==> src/rtl/collector_pkg.sv <==
// Shared types and width helpers for the serial word collector.
package collector_pkg;

    typedef enum logic {
        IDLE    = 1'b0,
        COLLECT = 1'b1
    } state_e;

    localparam int WORD_W = 4;
    localparam int FIFO_D = 2;

    function automatic int cnt_w(input int n);
        return $clog2(n + 1);
    endfunction

    function automatic int ptr_w(input int n);
        return (n > 1) ? $clog2(n) : 1;
    endfunction

    localparam int BIT_CNT_W = cnt_w(WORD_W);
    localparam int PTR_W     = ptr_w(FIFO_D);
    localparam int FCNT_W    = cnt_w(FIFO_D);

endpackage

==> src/rtl/word_fifo.sv <==
// Small FIFO with a registered head view; drops pushes when full unless
// a pop on the same edge frees a slot.
module word_fifo
    import collector_pkg::*;
#(
    parameter int WIDTH = WORD_W,
    parameter int DEPTH = FIFO_D
) (
    input  logic             c,
    input  logic             rst_n,
    input  logic             push,
    input  logic [WIDTH-1:0] push_data,
    input  logic             pop,
    output logic [WIDTH-1:0] head_data,
    output logic             not_empty,
    output logic             full
);

    localparam int PW = ptr_w(DEPTH);
    localparam int CW = cnt_w(DEPTH);
    localparam logic [CW-1:0] CNT_FULL = CW'(DEPTH);

    logic [WIDTH-1:0] mem_q [DEPTH];
    logic [WIDTH-1:0] mem_d [DEPTH];
    logic [PW-1:0]    rd_q, rd_d;
    logic [PW-1:0]    wr_q, wr_d;
    logic [CW-1:0]    cnt_q, cnt_d;
    logic [WIDTH-1:0] head_q, head_d;
    logic             do_push;
    logic             do_pop;

    assign not_empty = (cnt_q != '0);
    assign full      = (cnt_q == CNT_FULL);
    assign head_data = head_q;

    always_comb begin
        do_pop  = pop & not_empty;
        do_push = push & (~full | do_pop);
        mem_d   = mem_q;
        rd_d    = rd_q;
        wr_d    = wr_q;
        cnt_d   = cnt_q;
        if (do_push) begin
            mem_d[wr_q] = push_data;
            wr_d        = wr_q + PW'(1);
        end
        if (do_pop) begin
            rd_d = rd_q + PW'(1);
        end
        if (do_push && !do_pop) begin
            cnt_d = cnt_q + CW'(1);
        end else if (do_pop && !do_push) begin
            cnt_d = cnt_q - CW'(1);
        end
        // Head follows the post-update read slot; holds when empty.
        head_d = (cnt_d != '0) ? mem_d[rd_d] : head_q;
    end

    always_ff @(posedge c or negedge rst_n) begin
        if (!rst_n) begin
            for (int i = 0; i < DEPTH; i++) begin
                mem_q[i] <= '0;
            end
            rd_q   <= '0;
            wr_q   <= '0;
            cnt_q  <= '0;
            head_q <= '0;
        end else begin
            mem_q  <= mem_d;
            rd_q   <= rd_d;
            wr_q   <= wr_d;
            cnt_q  <= cnt_d;
            head_q <= head_d;
        end
    end

endmodule

==> src/rtl/serial_word_collector.sv <==
// Reassembles MSB-first serial bits into WIDTH-bit words and buffers
// them for a valid/ready consumer.
module serial_word_collector
    import collector_pkg::*;
#(
    parameter int WIDTH = WORD_W,
    parameter int DEPTH = FIFO_D
) (
    input  logic                       c,
    input  logic                       rst_n,
    input  logic                       sin,
    input  logic                       sin_valid,
    input  logic                       sof,
    output logic [WIDTH-1:0]           out_data,
    output logic                       out_valid,
    input  logic                       out_ready,
    output logic                       overflow,
    output logic [$clog2(WIDTH+1)-1:0] bit_cnt
);

    localparam int CW = $clog2(WIDTH + 1);
    localparam logic [CW-1:0] LAST = CW'(WIDTH - 1);

    state_e           state_q, state_d;
    logic [CW-1:0]    cnt_q, cnt_d;
    logic [WIDTH-2:0] acc_q, acc_d;
    logic             overflow_q, overflow_d;
    logic [WIDTH-1:0] word_w;
    logic             push;
    logic             pop;
    logic             fifo_full;

    assign word_w   = {acc_q, sin};
    assign pop      = out_valid & out_ready;
    assign bit_cnt  = cnt_q;
    assign overflow = overflow_q;

    always_comb begin
        state_d = state_q;
        cnt_d   = cnt_q;
        acc_d   = acc_q;
        push    = 1'b0;
        if (sin_valid) begin
            if (sof) begin
                // A frame start restarts the word; pending bits vanish.
                acc_d    = '0;
                acc_d[0] = sin;
                cnt_d    = CW'(1);
                state_d  = COLLECT;
            end else if (state_q == COLLECT && cnt_q == LAST) begin
                acc_d   = word_w[WIDTH-2:0];
                push    = 1'b1;
                cnt_d   = '0;
                state_d = IDLE;
            end else begin
                acc_d   = word_w[WIDTH-2:0];
                cnt_d   = cnt_q + CW'(1);
                state_d = COLLECT;
            end
        end
        overflow_d = overflow_q | (push & fifo_full & ~pop);
    end

    always_ff @(posedge c or negedge rst_n) begin
        if (!rst_n) begin
            state_q    <= IDLE;
            cnt_q      <= '0;
            acc_q      <= '0;
            overflow_q <= 1'b0;
        end else begin
            state_q    <= state_d;
            cnt_q      <= cnt_d;
            acc_q      <= acc_d;
            overflow_q <= overflow_d;
        end
    end

    word_fifo #(
        .WIDTH (WIDTH),
        .DEPTH (DEPTH)
    ) u_fifo (
        .c         (c),
        .rst_n     (rst_n),
        .push      (push),
        .push_data (word_w),
        .pop       (pop),
        .head_data (out_data),
        .not_empty (out_valid),
        .full      (fifo_full)
    );

endmodule

==> config.mk <==
export PLATFORM = asap7
export DESIGN_NAME = serial_word_collector
export DESIGN_NICKNAME = d
export VERILOG_FILES = /design/src/rtl/collector_pkg.sv /design/src/rtl/word_fifo.sv /design/src/rtl/serial_word_collector.sv
export SDC_FILE = /design/constraint.sdc
export NUM_CORES = 1
export LEC_CHECK = 0
export BUFFER_PORTS_ARGS = -buffer_cell BUFx2_ASAP7_75t_R
export CORE_UTILIZATION = 41
export CORNER = BC
export DETAILED_ROUTE_END_ITERATION = 8
export GPL_TIMING_DRIVEN = 0
export PLACE_DENSITY = 0.62
export SLEW_MARGIN = 10
export SYNTH_ARGS = -nofsm -noshare
export SYNTH_HDL_FRONTEND = slang
export SYNTH_HIERARCHICAL = 1
export SYNTH_MINIMUM_KEEP_SIZE = 0
export SYNTH_SLANG_ARGS = --single-unit
==> constraint.sdc <==
# times in ps, capacitances in fF
create_clock -name c -period 260 [get_ports c]
set_input_delay 26 -clock c [delete_from_list [all_inputs] [get_ports c]]
set_output_delay 26 -clock c [all_outputs]
set_load 1 [all_outputs]
Word-level counts from Yosys, hierarchy flattened
Index checks and enable logic that the tools add are counted.
{"block": "word_totals", "ff_bits": 24}
{"block": "op_classes", "add_sub_neg": 5, "order_cmp": 3, "eq_ne": 2, "mux": 18, "n_bitwise": 11, "reduce_logical": 8}
{"op": "2-to-1 mux 4 bit", "n": 4}
{"op": "2-to-1 mux 3 bit", "n": 3}
{"op": "bitwise mux 8 bit", "n": 1}
{"op": "2-to-1 mux 8 bit", "n": 1}
{"op": "2-to-1 mux 1 bit", "n": 6}
{"op": "bitwise AND 1 bit", "n": 5}
{"op": "demux 4 bit (select 1 bit)", "n": 1}
{"op": ">= comparator 2 bit (second input constant)", "n": 2}
{"op": "logical AND 1 bit", "n": 4}
{"op": "2-to-1 mux 2 bit", "n": 2}
{"op": "inverter 1 -> 2 bit", "n": 2}
{"op": "nonzero test 2 bit", "n": 2}
{"op": "adder 3 x 1 -> 3 bit (second input constant)", "n": 1}
{"op": "== test 3 x 2 -> 1 bit (second input constant)", "n": 1}
{"op": "adder 1 bit (second input constant)", "n": 2}
{"op": "adder 2 x 1 -> 2 bit (second input constant)", "n": 1}
{"op": "== test 2 bit (second input constant)", "n": 1}
{"op": "zero test 1 bit", "n": 2}
{"op": "< comparator 2 x 1 -> 1 bit (second input constant)", "n": 1}
{"op": "inverter 1 bit", "n": 2}
{"op": "OR 1 bit", "n": 2}
{"op": "subtractor 2 x 1 -> 2 bit (second input constant)", "n": 1}

Depth between registers and ports, before layout
Gate-level depths: netlist of the first run.
{"block": "depth", "depth_word": 11, "ltp_mapped": 10, "depth_no_buf": 8}

Cells and area by module
The synthesis of the first run kept the hierarchy.
{"module": "word_fifo", "n_inst": 1, "cells_per_inst": 93, "area_per_inst_um2": 13.516}
{"module": "serial_word_collector", "n_inst": 1, "cells_per_inst": 41, "area_per_inst_um2": 5.861}

Worst setup path after synthesis of the first run
Ideal clock, no wire load.
{"block": "synth_timing", "path_type": "register to register", "startpoint": "reg cnt_q[1], in the netlist bit_cnt[1]", "endpoint": "reg u_fifo.head_q[1], in the netlist u_fifo/head_data[1]", "setup_time_ps": 15.3, "arrival_ps": 209.3, "path_slack_ps": 35.5, "stages_incl_launch_ff": 10, "path_buffers": 1, "synth_period_minus_slack_ps": 224.5, "cell_sequence": "DFFASRHQNx1 INVx3 AND3x2 AND2x2 NAND2x1 AO31x2 BUFx2 OA22x2 AO32x1 OAI21x1"}
{"block": "synth_between", "elab_chain_cells": 11, "elab_cells_between_ends": 16, "classes_between": "1 x eq/ne; 9 x mux; 1 x bitwise; 5 x reduce/logical"}
{"element": "start, declared", "line": "serial_word_collector.sv:25", "rtl": "logic [CW-1:0] cnt_q, cnt_d;"}
{"element": "start signal, assigned", "line": "serial_word_collector.sv:72", "rtl": "cnt_q <= cnt_d;"}
{"element": "== test 3 x 2 -> 1 bit (*)", "line": "serial_word_collector.sv:50", "rtl": "end else if (state_q == COLLECT && cnt_q == LAST) begin"}
{"element": "logical AND 1 bit (*)", "line": "serial_word_collector.sv:50"}
{"element": "2-to-1 mux 1 bit (*)", "line": "serial_word_collector.sv:50"}
{"element": "2-to-1 mux 1 bit (*)", "line": "serial_word_collector.sv:44", "rtl": "if (sof) begin"}
{"element": "2-to-1 mux 1 bit (*)", "line": "serial_word_collector.sv:43", "rtl": "if (sin_valid) begin"}
{"element": "named net push", "line": "serial_word_collector.sv:29", "rtl": "logic push;"}
{"element": "bitwise AND 1 bit (*)", "line": "word_fifo.sv:38", "rtl": "do_push = push & (~full | do_pop);"}
{"element": "zero test 1 bit", "line": "word_fifo.sv:52", "rtl": "end else if (do_pop && !do_push) begin"}
{"element": "logical AND 1 bit", "line": "word_fifo.sv:52"}
{"element": "2-to-1 mux 2 bit", "line": "word_fifo.sv:52"}
{"element": "2-to-1 mux 2 bit", "line": "word_fifo.sv:50", "rtl": "if (do_push && !do_pop) begin"}
{"element": "nonzero test 2 bit", "line": "word_fifo.sv:56", "rtl": "head_d = (cnt_d != '0) ? mem_d[rd_d] : head_q;"}
{"element": "end signal, assigned", "line": "word_fifo.sv:67", "rtl": "head_q <= '0;"}
{"element": "end signal, assigned", "line": "word_fifo.sv:73", "rtl": "head_q <= head_d;"}
{"element": "end, declared", "line": "word_fifo.sv:28", "rtl": "logic [WIDTH-1:0] head_q, head_d;"}
Mark *: on every way through the listed nets, which the timed path passes. The rest lies on a longest branch. The select of a mux whose other input is x is not followed.
A chain may end at the register's enable or synchronous reset.

Worst setup path in the final report of the first run
Same ends and word-level chain as after synthesis.

==> results.md, run 1 <==
* Core ar. at around 46 um^2
* Die extent in y at about 8.9 um
* M2 GRT Util at a little over a tenth
* Top cell type's share of synthesized area at approximately 47%
* Run status: complete, no violations
* RePlAce Congestion at slightly above 0.5
* Largest area contributor in the netlist: DFFASRHQNx1
* M3 Track Usage GR at between 10% and 20%
* Synth Flop Type: DFFASRHQNx1
* Hold Startpoint: sin
* Initial drt markers at 22
* Drt drc at 0
* Hold worst-path end: u_fifo/mem_q[4]
* Input/output buffers at 14
* Most frequent cells in the layout: 24 x DFFASRHQNx1, 24 x TIEHIx1, 21 x INVx1
* Grt ovf at 0
* Layout Nets at around 180
* Data required, critical path at 283 ps
* Synth async-reset ratio at 100.0%
* R2r setup slk at approximately 20 ps
* Vias at between 1000 and 1500
* Worst-skew pair later-pin latency at 35 ps
* Final Core Density at 50.32%
* Register area share after synthesis at ~47%
* Fin. Hold Viols at 0
* Total power at ~670 uW
* Worst hold-check path type: in -> reg
* # diodes at 0
* Post-DR wirelength/cell at about 1.4 um
* Distinct cell type count after synthesis at 33
* Vias in the first global route at roughly 1200
* RSZ-0062 raised after global routing: no
* Syn Inst Count at 134
* Hpwl dp at 240.6 um
* Clock Tree Root: BUFx2
* Num CTS Buffers at 3
* Crit path launch type: flop
* TritonCTS clock tree: done
* Clock sink count at 24
* Tcrit/Tclk final at 92.37%
* Longest Clk Path Bufs at 2
* Share of cells above drive strength 1 at about 37%
* Mapped Area at 19.38 um^2
* Global route hottest layer: M2
* Post-route ant nets at 0
* Worst r2r src: bit_cnt[1]
* Syn. warnings at 33
* Critical path class: reg -> reg
* GRT Total Usage at just over 5%
* GR Layer Usage M4 at 1.216%
* Peak fanout along the critical path at 10
* H-tree depth at 1
* Ranking of synthesized cells by area: DFFASRHQNx1 47%, AO21x1 5.0%, INVx1 4.7%
* Max VDD drop at between 4000 and 5000 uV
* Fillers at ~260
* Std-Cell Rows at 25
* Vias per inst at roughly 5.7
* Pre-Repair DR Iteration Count at 2
* Static Leak at 0.01061 uW
* CP arrival at between 200 and 300 ps
* Minimum clock period at approximately 240 ps
* Setup crit start: bit_cnt[1]
* Post-CTS Setup Inserts at 0
* First-pass GRT wire length at about 520 um
* Die W at 8.874 um
* FMAX at ~4200 MHz
* R2R cell count at 9
* Hold path depth at 2
* Max-cap violations at 0
* Setup TNS at 0 ps
* Initial Util at a little over two fifths
* CTS clk-pin slew, worst paths at 29 ps
* CP endpoint kind: flop
* Clock skew at about 2.5 ps
* Synth-to-layout area growth at 19.26%
* Slew margin rel. at about 76%
* Slew @ Worst Pin at 76.98 ps
* Ports at 15
* Pin count of the biggest net entering global routing at 25
* DIE AREA at 78.75 um^2
* Total Wirelength at about 310 um
* Reg-to-reg endpoint: u_fifo/head_data[1]
* Final-report max-slew violation count at 0
* Synth Register Bits at 24
* Synthesized area per cell at approximately 0.14 um^2
* Final setup vio count at 0
* Pwr/cell area at 29050 mW/mm^2
## cell type report
cell class                 count  area [um^2]  share of cell area (%)
multi-input combinational     77        8.413                   36.40
tie                           24        1.050                   4.543
inverter                      27        1.327                   5.741
buffer                         4       0.4520                   1.956
tap                           50        1.458                   6.309
timing repair buffer          15        1.094                   4.732
sequential                    24        9.098                   39.37
clock buffer                   3       0.2187                  0.9464
## metrics by stage
step | area [um^2] | hold WS [ps] | setup slack (ps) | cells
2_1_floorplan | 20.34 | 9.097 | 35.46 | 156
3_3_place_gp | 22.82 | 39.40 | 26.97 | 220
3_5_place_dp | 22.82 | 40.21 | 24.60 | 220
4_1_cts | 23.11 | 6.818 | 20.08 | 224
5_1_grt | 23.11 | 5.071 | 12.93 | 224
6_report | 23.11 | 7.206 | 19.83 | 224
## repair_timing
action,4_1_cts,5_1_grt
hold buffers,1,0
endpoints found under the hold margin,24,0
gates resized for setup,0,0
## metal layers
metal	wire [um]	part of all wire (%)
M7	0	0
M6	0	0
M5	14	4.6
M4	13	4.2
M3	159	52
M2	119	39
## cells by family after synthesis
kind of cell	count (synthesis)	share of synthesized area, %
AO/OA/AOI/OAI	40	25.28
AND/OR/NAND/NOR	37	18.13
buffers and inverters	31	9.180
flip-flops	24	46.95
other	2	0.4515
## synthesized netlist by cell type, types with 2 or more instances
cell type	count
AND2x2	6
AND3x1	6
AND3x2	2
AO21x1	11
AO31x2	2
AOI21x1	2
BUFx6f	2
DFFASRHQNx1	24
INVx1	21
INVx2	2
INVx3	4
NAND2x1	7
NOR2x1	2
OA211x2	7
OA21x2	8
OA31x2	3
OAI21x1	2
OR2x2	2
OR3x1	6
TIEHIx1	2
## registers in the layout (all words and copies together) (netlist names)
| signal | flops |
|---|---|
| u_fifo/cnt_q | 2 |
| u_fifo/mem_q | 8 |
| overflow | 1 |
| u_fifo/rd_q | 1 |
| bit_cnt | 3 |
| acc_q | 3 |
| u_fifo/head_data | 4 |
| state_q | 1 |
| u_fifo/wr_q | 1 |
## power breakdown
part	switching (uW)	leakage (uW)	internal, uW
Sequential	29.6	0.00280	213
Combinational	178	0.00769	195
Clock	39.9	0.000130	15.9
Total	248	0.0106	424
## worst max path at each step
stage | end | slack, ps | cells after the start
after global placement | u_fifo/head_data[1] | 27 | 9
after floorplan | u_fifo/head_data[1] | 35 | 9
after global routing | u_fifo/head_data[1] | 13 | 9
final | u_fifo/head_data[1] | 20 | 9
after CTS | u_fifo/head_data[1] | 20 | 9
after detailed placement | u_fifo/head_data[1] | 25 | 9
## critical path, stage by stage, from the launching register on
cell	delay [ps]
DFFASRHQNx1	56
INVx3	11
AND3x2	26
AND2x2	25
NAND2x1	9
AO31x2	19
BUFx2	24
OA22x2	22
AO32x1	23
OAI21x1	9
No activity file was read; power rests on OpenSTA's default activity.
==> inputs of run 2 (changes only) <==
--- a/config.mk
+++ b/config.mk
@@ -5,6 +5,7 @@
 export SDC_FILE = /design/constraint.sdc
 export NUM_CORES = 1
 export LEC_CHECK = 0
+export ABC_AREA = 1
 export BUFFER_PORTS_ARGS = -buffer_cell BUFx2_ASAP7_75t_R
 export CORE_UTILIZATION = 41
 export CORNER = BC
==> constraint.sdc (replaced) <==
# times in ps, capacitances in fF
create_clock -name c -period 260 [get_ports c]
set_input_delay 52 -clock c [delete_from_list [all_inputs] [get_ports c]]
set_output_delay 52 -clock c [all_outputs]
set_load 1 [all_outputs]
==> results.md, run 2 <==
* Max VDD drop at 3810 uV
* Fin. Hold Viols at 0
* Crit path launch type: flop
* Die extent in y at ~9 um
* Data required, critical path at 283 ps
* Worst Setup Slack, final at 22.16 ps
* RePlAce Congestion at between 0.5 and 0.6
* CP arrival at around 260 ps
* Peak fanout along the critical path at 8
* Share of cells above drive strength 1 at roughly 33%
* Input/output buffers at 14
* Core ar. at 47.39 um^2
* Cell Count, Final, Fillers Out at 225
* Setup WS pre-CTS at ~12 ps
* Syn Inst Count at roughly 140
* Hpwl dp at 250.3 um
* Initial drt markers at 10
* Std-Cell Rows at 25
* Register area share after synthesis at about 44%
* Pin count of the biggest net entering global routing at 25
* Clock sink count at 24
* Worst r2r src: bit_cnt[0]
* First-pass GRT wire length at 532 um
* # diodes at 0
* Die W at a little over 9 um
* Pre-Repair DR Iteration Count at 2
* Largest area contributor in the netlist: DFFASRHQNx1
* H-tree depth at 1
* Slew @ Worst Pin at between 70 and 80 ps
* Num CTS Buffers at 3
* Most instantiated cells after synthesis: 24 x DFFASRHQNx1, 14 x INVx1, 14 x NAND2x1, 11 x AOI21x1, 10 x OAI21x1
* R2R cell count at 10
* GRT Total Usage at between 5 and 6%
* Top cell type's share of synthesized area at around 44%
* Final-report max-slew violation count at 0
* Layout Nets at 183
* CP endpoint kind: flop
* Max reg flops at 8
* TritonCTS clock tree: done
* Longest Clk Path Bufs at 2
* Vias per inst at between 5 and 6
* Reg-to-reg endpoint: u_fifo/head_data[0]
* Max-cap violations at 0
* Worst hold-check path type: in -> async
* Synth async-reset ratio at 100.0%
* Initial Util at between 40% and 50%
* Pwr/cell area at 22640 mW/mm^2
* Tcrit/Tclk final at between 90% and 100%
* Total Wirelength at between 300 and 400 um
* Synth Flop Type: DFFASRHQNx1
* Vias at about 1200
* Static Leak at 0.01150 uW
* Vias in the first global route at roughly 1200
* Syn. warnings at 33
* Ports at 15
* Register with the highest flop count: u_fifo/mem_q
* Setup TNS at 0 ps
* Slew margin rel. at between 70% and 80%
* Most frequent cells in the layout: 24 x DFFASRHQNx1, 24 x TIEHIx1, 18 x BUFx2
* R2r setup slk at around 22 ps
* Post-CTS Resized at 0
* Placed cells at 222
* Most common cell in the netlist: DFFASRHQNx1
* Critical path class: reg -> reg
* Post-DR wirelength/cell at approximately 1.4 um
* FMAX at around 4200 MHz
* Drt drc at 0
* Post-route ant nets at 0
* Final setup vio count at 0
* Synthesized area per cell at between 0.15 and 0.2 um^2
* Clock skew at 2.893 ps
* CTS clk-pin slew, worst paths at 28 ps
* DIE AREA at 82.23 um^2
* Synth-to-layout area growth at 17.86%
* Minimum clock period at 237.8 ps
* Clock Tree Root: BUFx2
* Run status: complete, no violations
* Hold buffers post-CTS at 0
* Post-CTS Setup Inserts at 0
* RSZ-0062 raised after global routing: no
* Distinct cell type count after synthesis at 26
* Synth Register Bits at 24
* Grt ovf at 0
* Mapped Area at 20.49 um^2
* Worst-skew pair later-pin latency at 35 ps
* Ranking of synthesized cells by area: DFFASRHQNx1 44%, AOI21x1 6.3%, NAND2x1 6.0%
## run 2: final cells by class
cell class / instances / area, um^2
fill: 256 / 23.24
multi-input combinational: 81 / 9.564
sequential: 24 / 9.098
tap: 50 / 1.458
inverter: 26 / 1.429
tie: 24 / 1.050
timing repair buffer: 14 / 1.021
buffer: 3 / 0.3062
clock buffer: 3 / 0.2187
## run 2: per-layer routing
| layer | up-vias | global-route usage (%) | wire, um |
|---|---|---|---|
| M1 | 474 | - | - |
| M2 | 699 | 10.81 | 119 |
| M3 | 43 | 11.33 | 167 |
| M4 | 11 | 1.551 | 15 |
| M5 | 0 | 1.840 | 10 |
| M6 | 0 | 0 | 0 |
| M7 | - | 0 | 0 |
## run 2: per-stage QoR
| stage | power, uW | cell area [um^2] | hold WS, ps | util [%] |
|---|---|---|---|---|
| floorplan | 451.0 | 21.45 | 35.10 | - |
| global placement | 492.5 | 23.93 | 37.13 | 50.49 |
| detailed placement | 497.8 | 23.93 | 37.49 | 50.49 |
| CTS | 551.0 | 24.14 | 24.29 | 50.95 |
| global route | 568.2 | 24.14 | 23.95 | 50.95 |
| finish | 546.6 | 24.14 | 23.35 | 50.95 |
## run 2: worst max-delay path, stage by stage (launching register included)
cell and delay, ps:
DFFASRHQNx1 62, NOR3x2 25, NAND2x2 16, INVx2 5, BUFx2 21, INVx2 12
AOI21x1 23, AO21x1 29, NAND2x2 10, NAND2x1 8, AOI21x1 8
## run 2: how the worst max path moves through the flow
| stage | start | endpoint | slack (ps) | cells after the start |
|---|---|---|---|---|
| floorplan | bit_cnt[0] | u_fifo/head_data[0] | 41 | 10 |
| global placement | sin_valid | u_fifo/head_data[1] | 16 | 12 |
| detailed placement | sin_valid | u_fifo/head_data[0] | 12 | 12 |
| CTS | bit_cnt[0] | u_fifo/head_data[0] | 22 | 10 |
| global route | bit_cnt[0] | u_fifo/head_data[2] | 14 | 10 |
| finish | bit_cnt[0] | u_fifo/head_data[0] | 22 | 10 |
## run 2: cells by family after synthesis
logic type	after synthesis	share of synthesized area [%]
compound gates	33	17.94
flops	24	44.41
simple gates	46	27.19
xor+xnor	2	1.566
buf+inv	29	8.470
other cells	2	0.4270
## run 2: power by group
| group | total, uW | internal, uW | switching, uW |
|---|---|---|---|
| logic | 272 | 107 | 165 |
| clock network | 55.5 | 15.9 | 39.6 |
| registers | 219 | 190 | 29.3 |
==> inputs of run 3 (changes only) <==
--- a/config.mk
+++ b/config.mk
@@ -11,7 +11,8 @@
 export CORNER = BC
 export DETAILED_ROUTE_END_ITERATION = 8
 export GPL_TIMING_DRIVEN = 0
-export PLACE_DENSITY = 0.62
+export PLACE_DENSITY = 0.72
+export RECOVER_POWER = 25
 export SLEW_MARGIN = 10
 export SYNTH_ARGS = -nofsm -noshare
 export SYNTH_HDL_FRONTEND = slang
==> constraint.sdc (replaced) <==
# times in ps, capacitances in fF
create_clock -name c -period 260 [get_ports c]
set_input_delay 13 -clock c [delete_from_list [all_inputs] [get_ports c]]
set_output_delay 13 -clock c [all_outputs]
set_load 1 [all_outputs]
==> results.md, run 3 (synthesized netlist as in run 2, its figures left out) <==
* Run status: complete, no violations
* M3 routed WL at roughly 170 um
* R2R cell count at 10
* Grt ovf at 0
* Reg-to-reg endpoint: u_fifo/head_data[0]
* Total Wirelength at around 310 um
* Commonest non-fill, non-tap cell in the layout: BUFx2
* Worst hold-check path type: in -> reg
* GRT Total Usage at 5.303%
* Data required, critical path at around 280 ps
* Post-route ant nets at 0
* Drt drc at 0
* CTS clk-pin slew, worst paths at between 30 and 40 ps
* Minimum clock period at 237.8 ps
* Ports at 15
* FMAX at about 4200 MHz
* Hpwl dp at approximately 240 um
* Pin count of the biggest net entering global routing at 25
* Synth-to-layout area growth at 20.71%
* Setup crit start: bit_cnt[0]
* Core ar. at between 40 and 50 um^2
* Max reg flops at 8
* Worst r2r src: bit_cnt[0]
* Initial Util at ~43%
* Clock skew at roughly 3.5 ps
* Share of cells above drive strength 1 at 35.52%
* Cell Count, Final, Fillers Out at between 200 and 250
* Setup TNS at 0 ps
* CP endpoint kind: flop
* Clock sink count at 24
* Final-report max-slew violation count at 0
* TritonCTS clock tree: done
* First-pass GRT wire length at approximately 550 um
* CP arrival at roughly 260 ps
* Vias at about 1200
* Register with the highest flop count: u_fifo/mem_q
* Max-cap violations at 0
* Clock Tree Root: BUFx2
* End point of the critical path: u_fifo/head_data[0]
* Longest Clk Path Bufs at 2
* Pre-Repair DR Iteration Count at 3
* Placed cells at approximately 220
* # diodes at 0
* Tcrit/Tclk final at between 90% and 100%
* Static Leak at 0.01189 uW
* H-tree depth at 1
* Worst Setup Slack, final at 22.16 ps
* Post-CTS Setup Inserts at 0
* Layout Nets at 190
* Die W at approximately 9.1 um
* Fin. Hold Viols at 0
* Worst-skew pair later-pin latency at ~37 ps
* Slew margin rel. at 75.74%
* Critical path class: reg -> reg
* R2r setup slk at roughly 22 ps
* Initial drt markers at 26
* Input/output buffers at 14
* RePlAce Congestion at 0.5206
* Crit path launch type: flop
* WL M2 at 116 um
* Peak fanout along the critical path at 8
* RSZ-0062 raised after global routing: no
* Setup WS pre-CTS at slightly below 30 ps
* Vias per inst at about 5.3
* Num CTS Buffers at 3
* Vias in the first global route at around 1300
* Final setup vio count at 0
* Pwr/cell area at ~22000 mW/mm^2
* Post-DR wirelength/cell at 1.335 um
* Std-Cell Rows at 25
* Slew @ Worst Pin at between 70 and 80 ps
* M4 Wirelength at between 15 and 20 um
* Die extent in y at 9.068 um
* Max VDD drop at ~4200 uV
* Most frequent cells in the layout: 25 x BUFx2, 24 x DFFASRHQNx1, 24 x TIEHIx1
* DIE AREA at 82.23 um^2
==> run 3: cell type report <==
type,instances,area [um^2]
Fill cell,247,22.66
Multi-Input combinational cell,81,9.564
Sequential cell,24,9.098
Timing Repair Buffer,21,1.531
Tap cell,50,1.458
Inverter,26,1.429
Tie cell,24,1.050
Buffer,3,0.3062
Clock buffer,3,0.2187
Clock inverter,1,0.07290
==> run 3: layer usage <==
layer | global-route usage (%) | vias up | part of all wire [%]
M7 | 0 | - | 0
M6 | 0 | 0 | 0
M5 | 2.110 | 0 | 3.9
M4 | 1.448 | 13 | 5.1
M3 | 10.97 | 51 | 53
M2 | 11.24 | 689 | 37
M1 | - | 489 | -
==> run 3: repair_timing <==
item | in CTS | in global routing
gates resized for setup | 0 | 0
hold buffers | 7 | 0
hold endpoints to repair | 29 | 0
==> run 3: worst min-delay path by stage <==
stage,start,cells after the start,slack (ps),end
finish,sof,4,2,bit_cnt[2]
global route,sof,4,2,bit_cnt[2]
floorplan,rst_n,0,-4,acc_q[0]
CTS,sof,4,0.5,bit_cnt[2]
global placement,rst_n,1,26,u_fifo/head_data[1]
detailed placement,rst_n,1,27,u_fifo/head_data[1]
==> run 3: report_power, final <==
group	internal, uW	switching [uW]	total [uW]
Sequential	190	29.5	220
Clock	18.1	44.0	62.1
Combinational	109	165	274
Total	317	238	555
==> run 3: worst max-delay path: stages, from the launching register on <==
cell and delay, ps:
DFFASRHQNx1 63, NOR3x2 25, NAND2x2 16, INVx2 5, BUFx2 21, INVx2 13, AOI21x1 23, AO21x1 29
NAND2x2 10, NAND2x1 8, AOI21x1 8
==> run 3: metrics by stage <==
step | hold WS (ps) | cell area, um^2 | total power [uW] | util (%)
floorplan | -3.904 | 21.45 | 451.0 | -
global placement | 26.19 | 23.93 | 492.0 | 50.49
detailed placement | 26.67 | 23.93 | 496.2 | 50.49
CTS | 0.4619 | 24.73 | 560.6 | 52.18
global route | 1.890 | 24.73 | 577.0 | 52.18
finish | 2.208 | 24.73 | 555.4 | 52.18
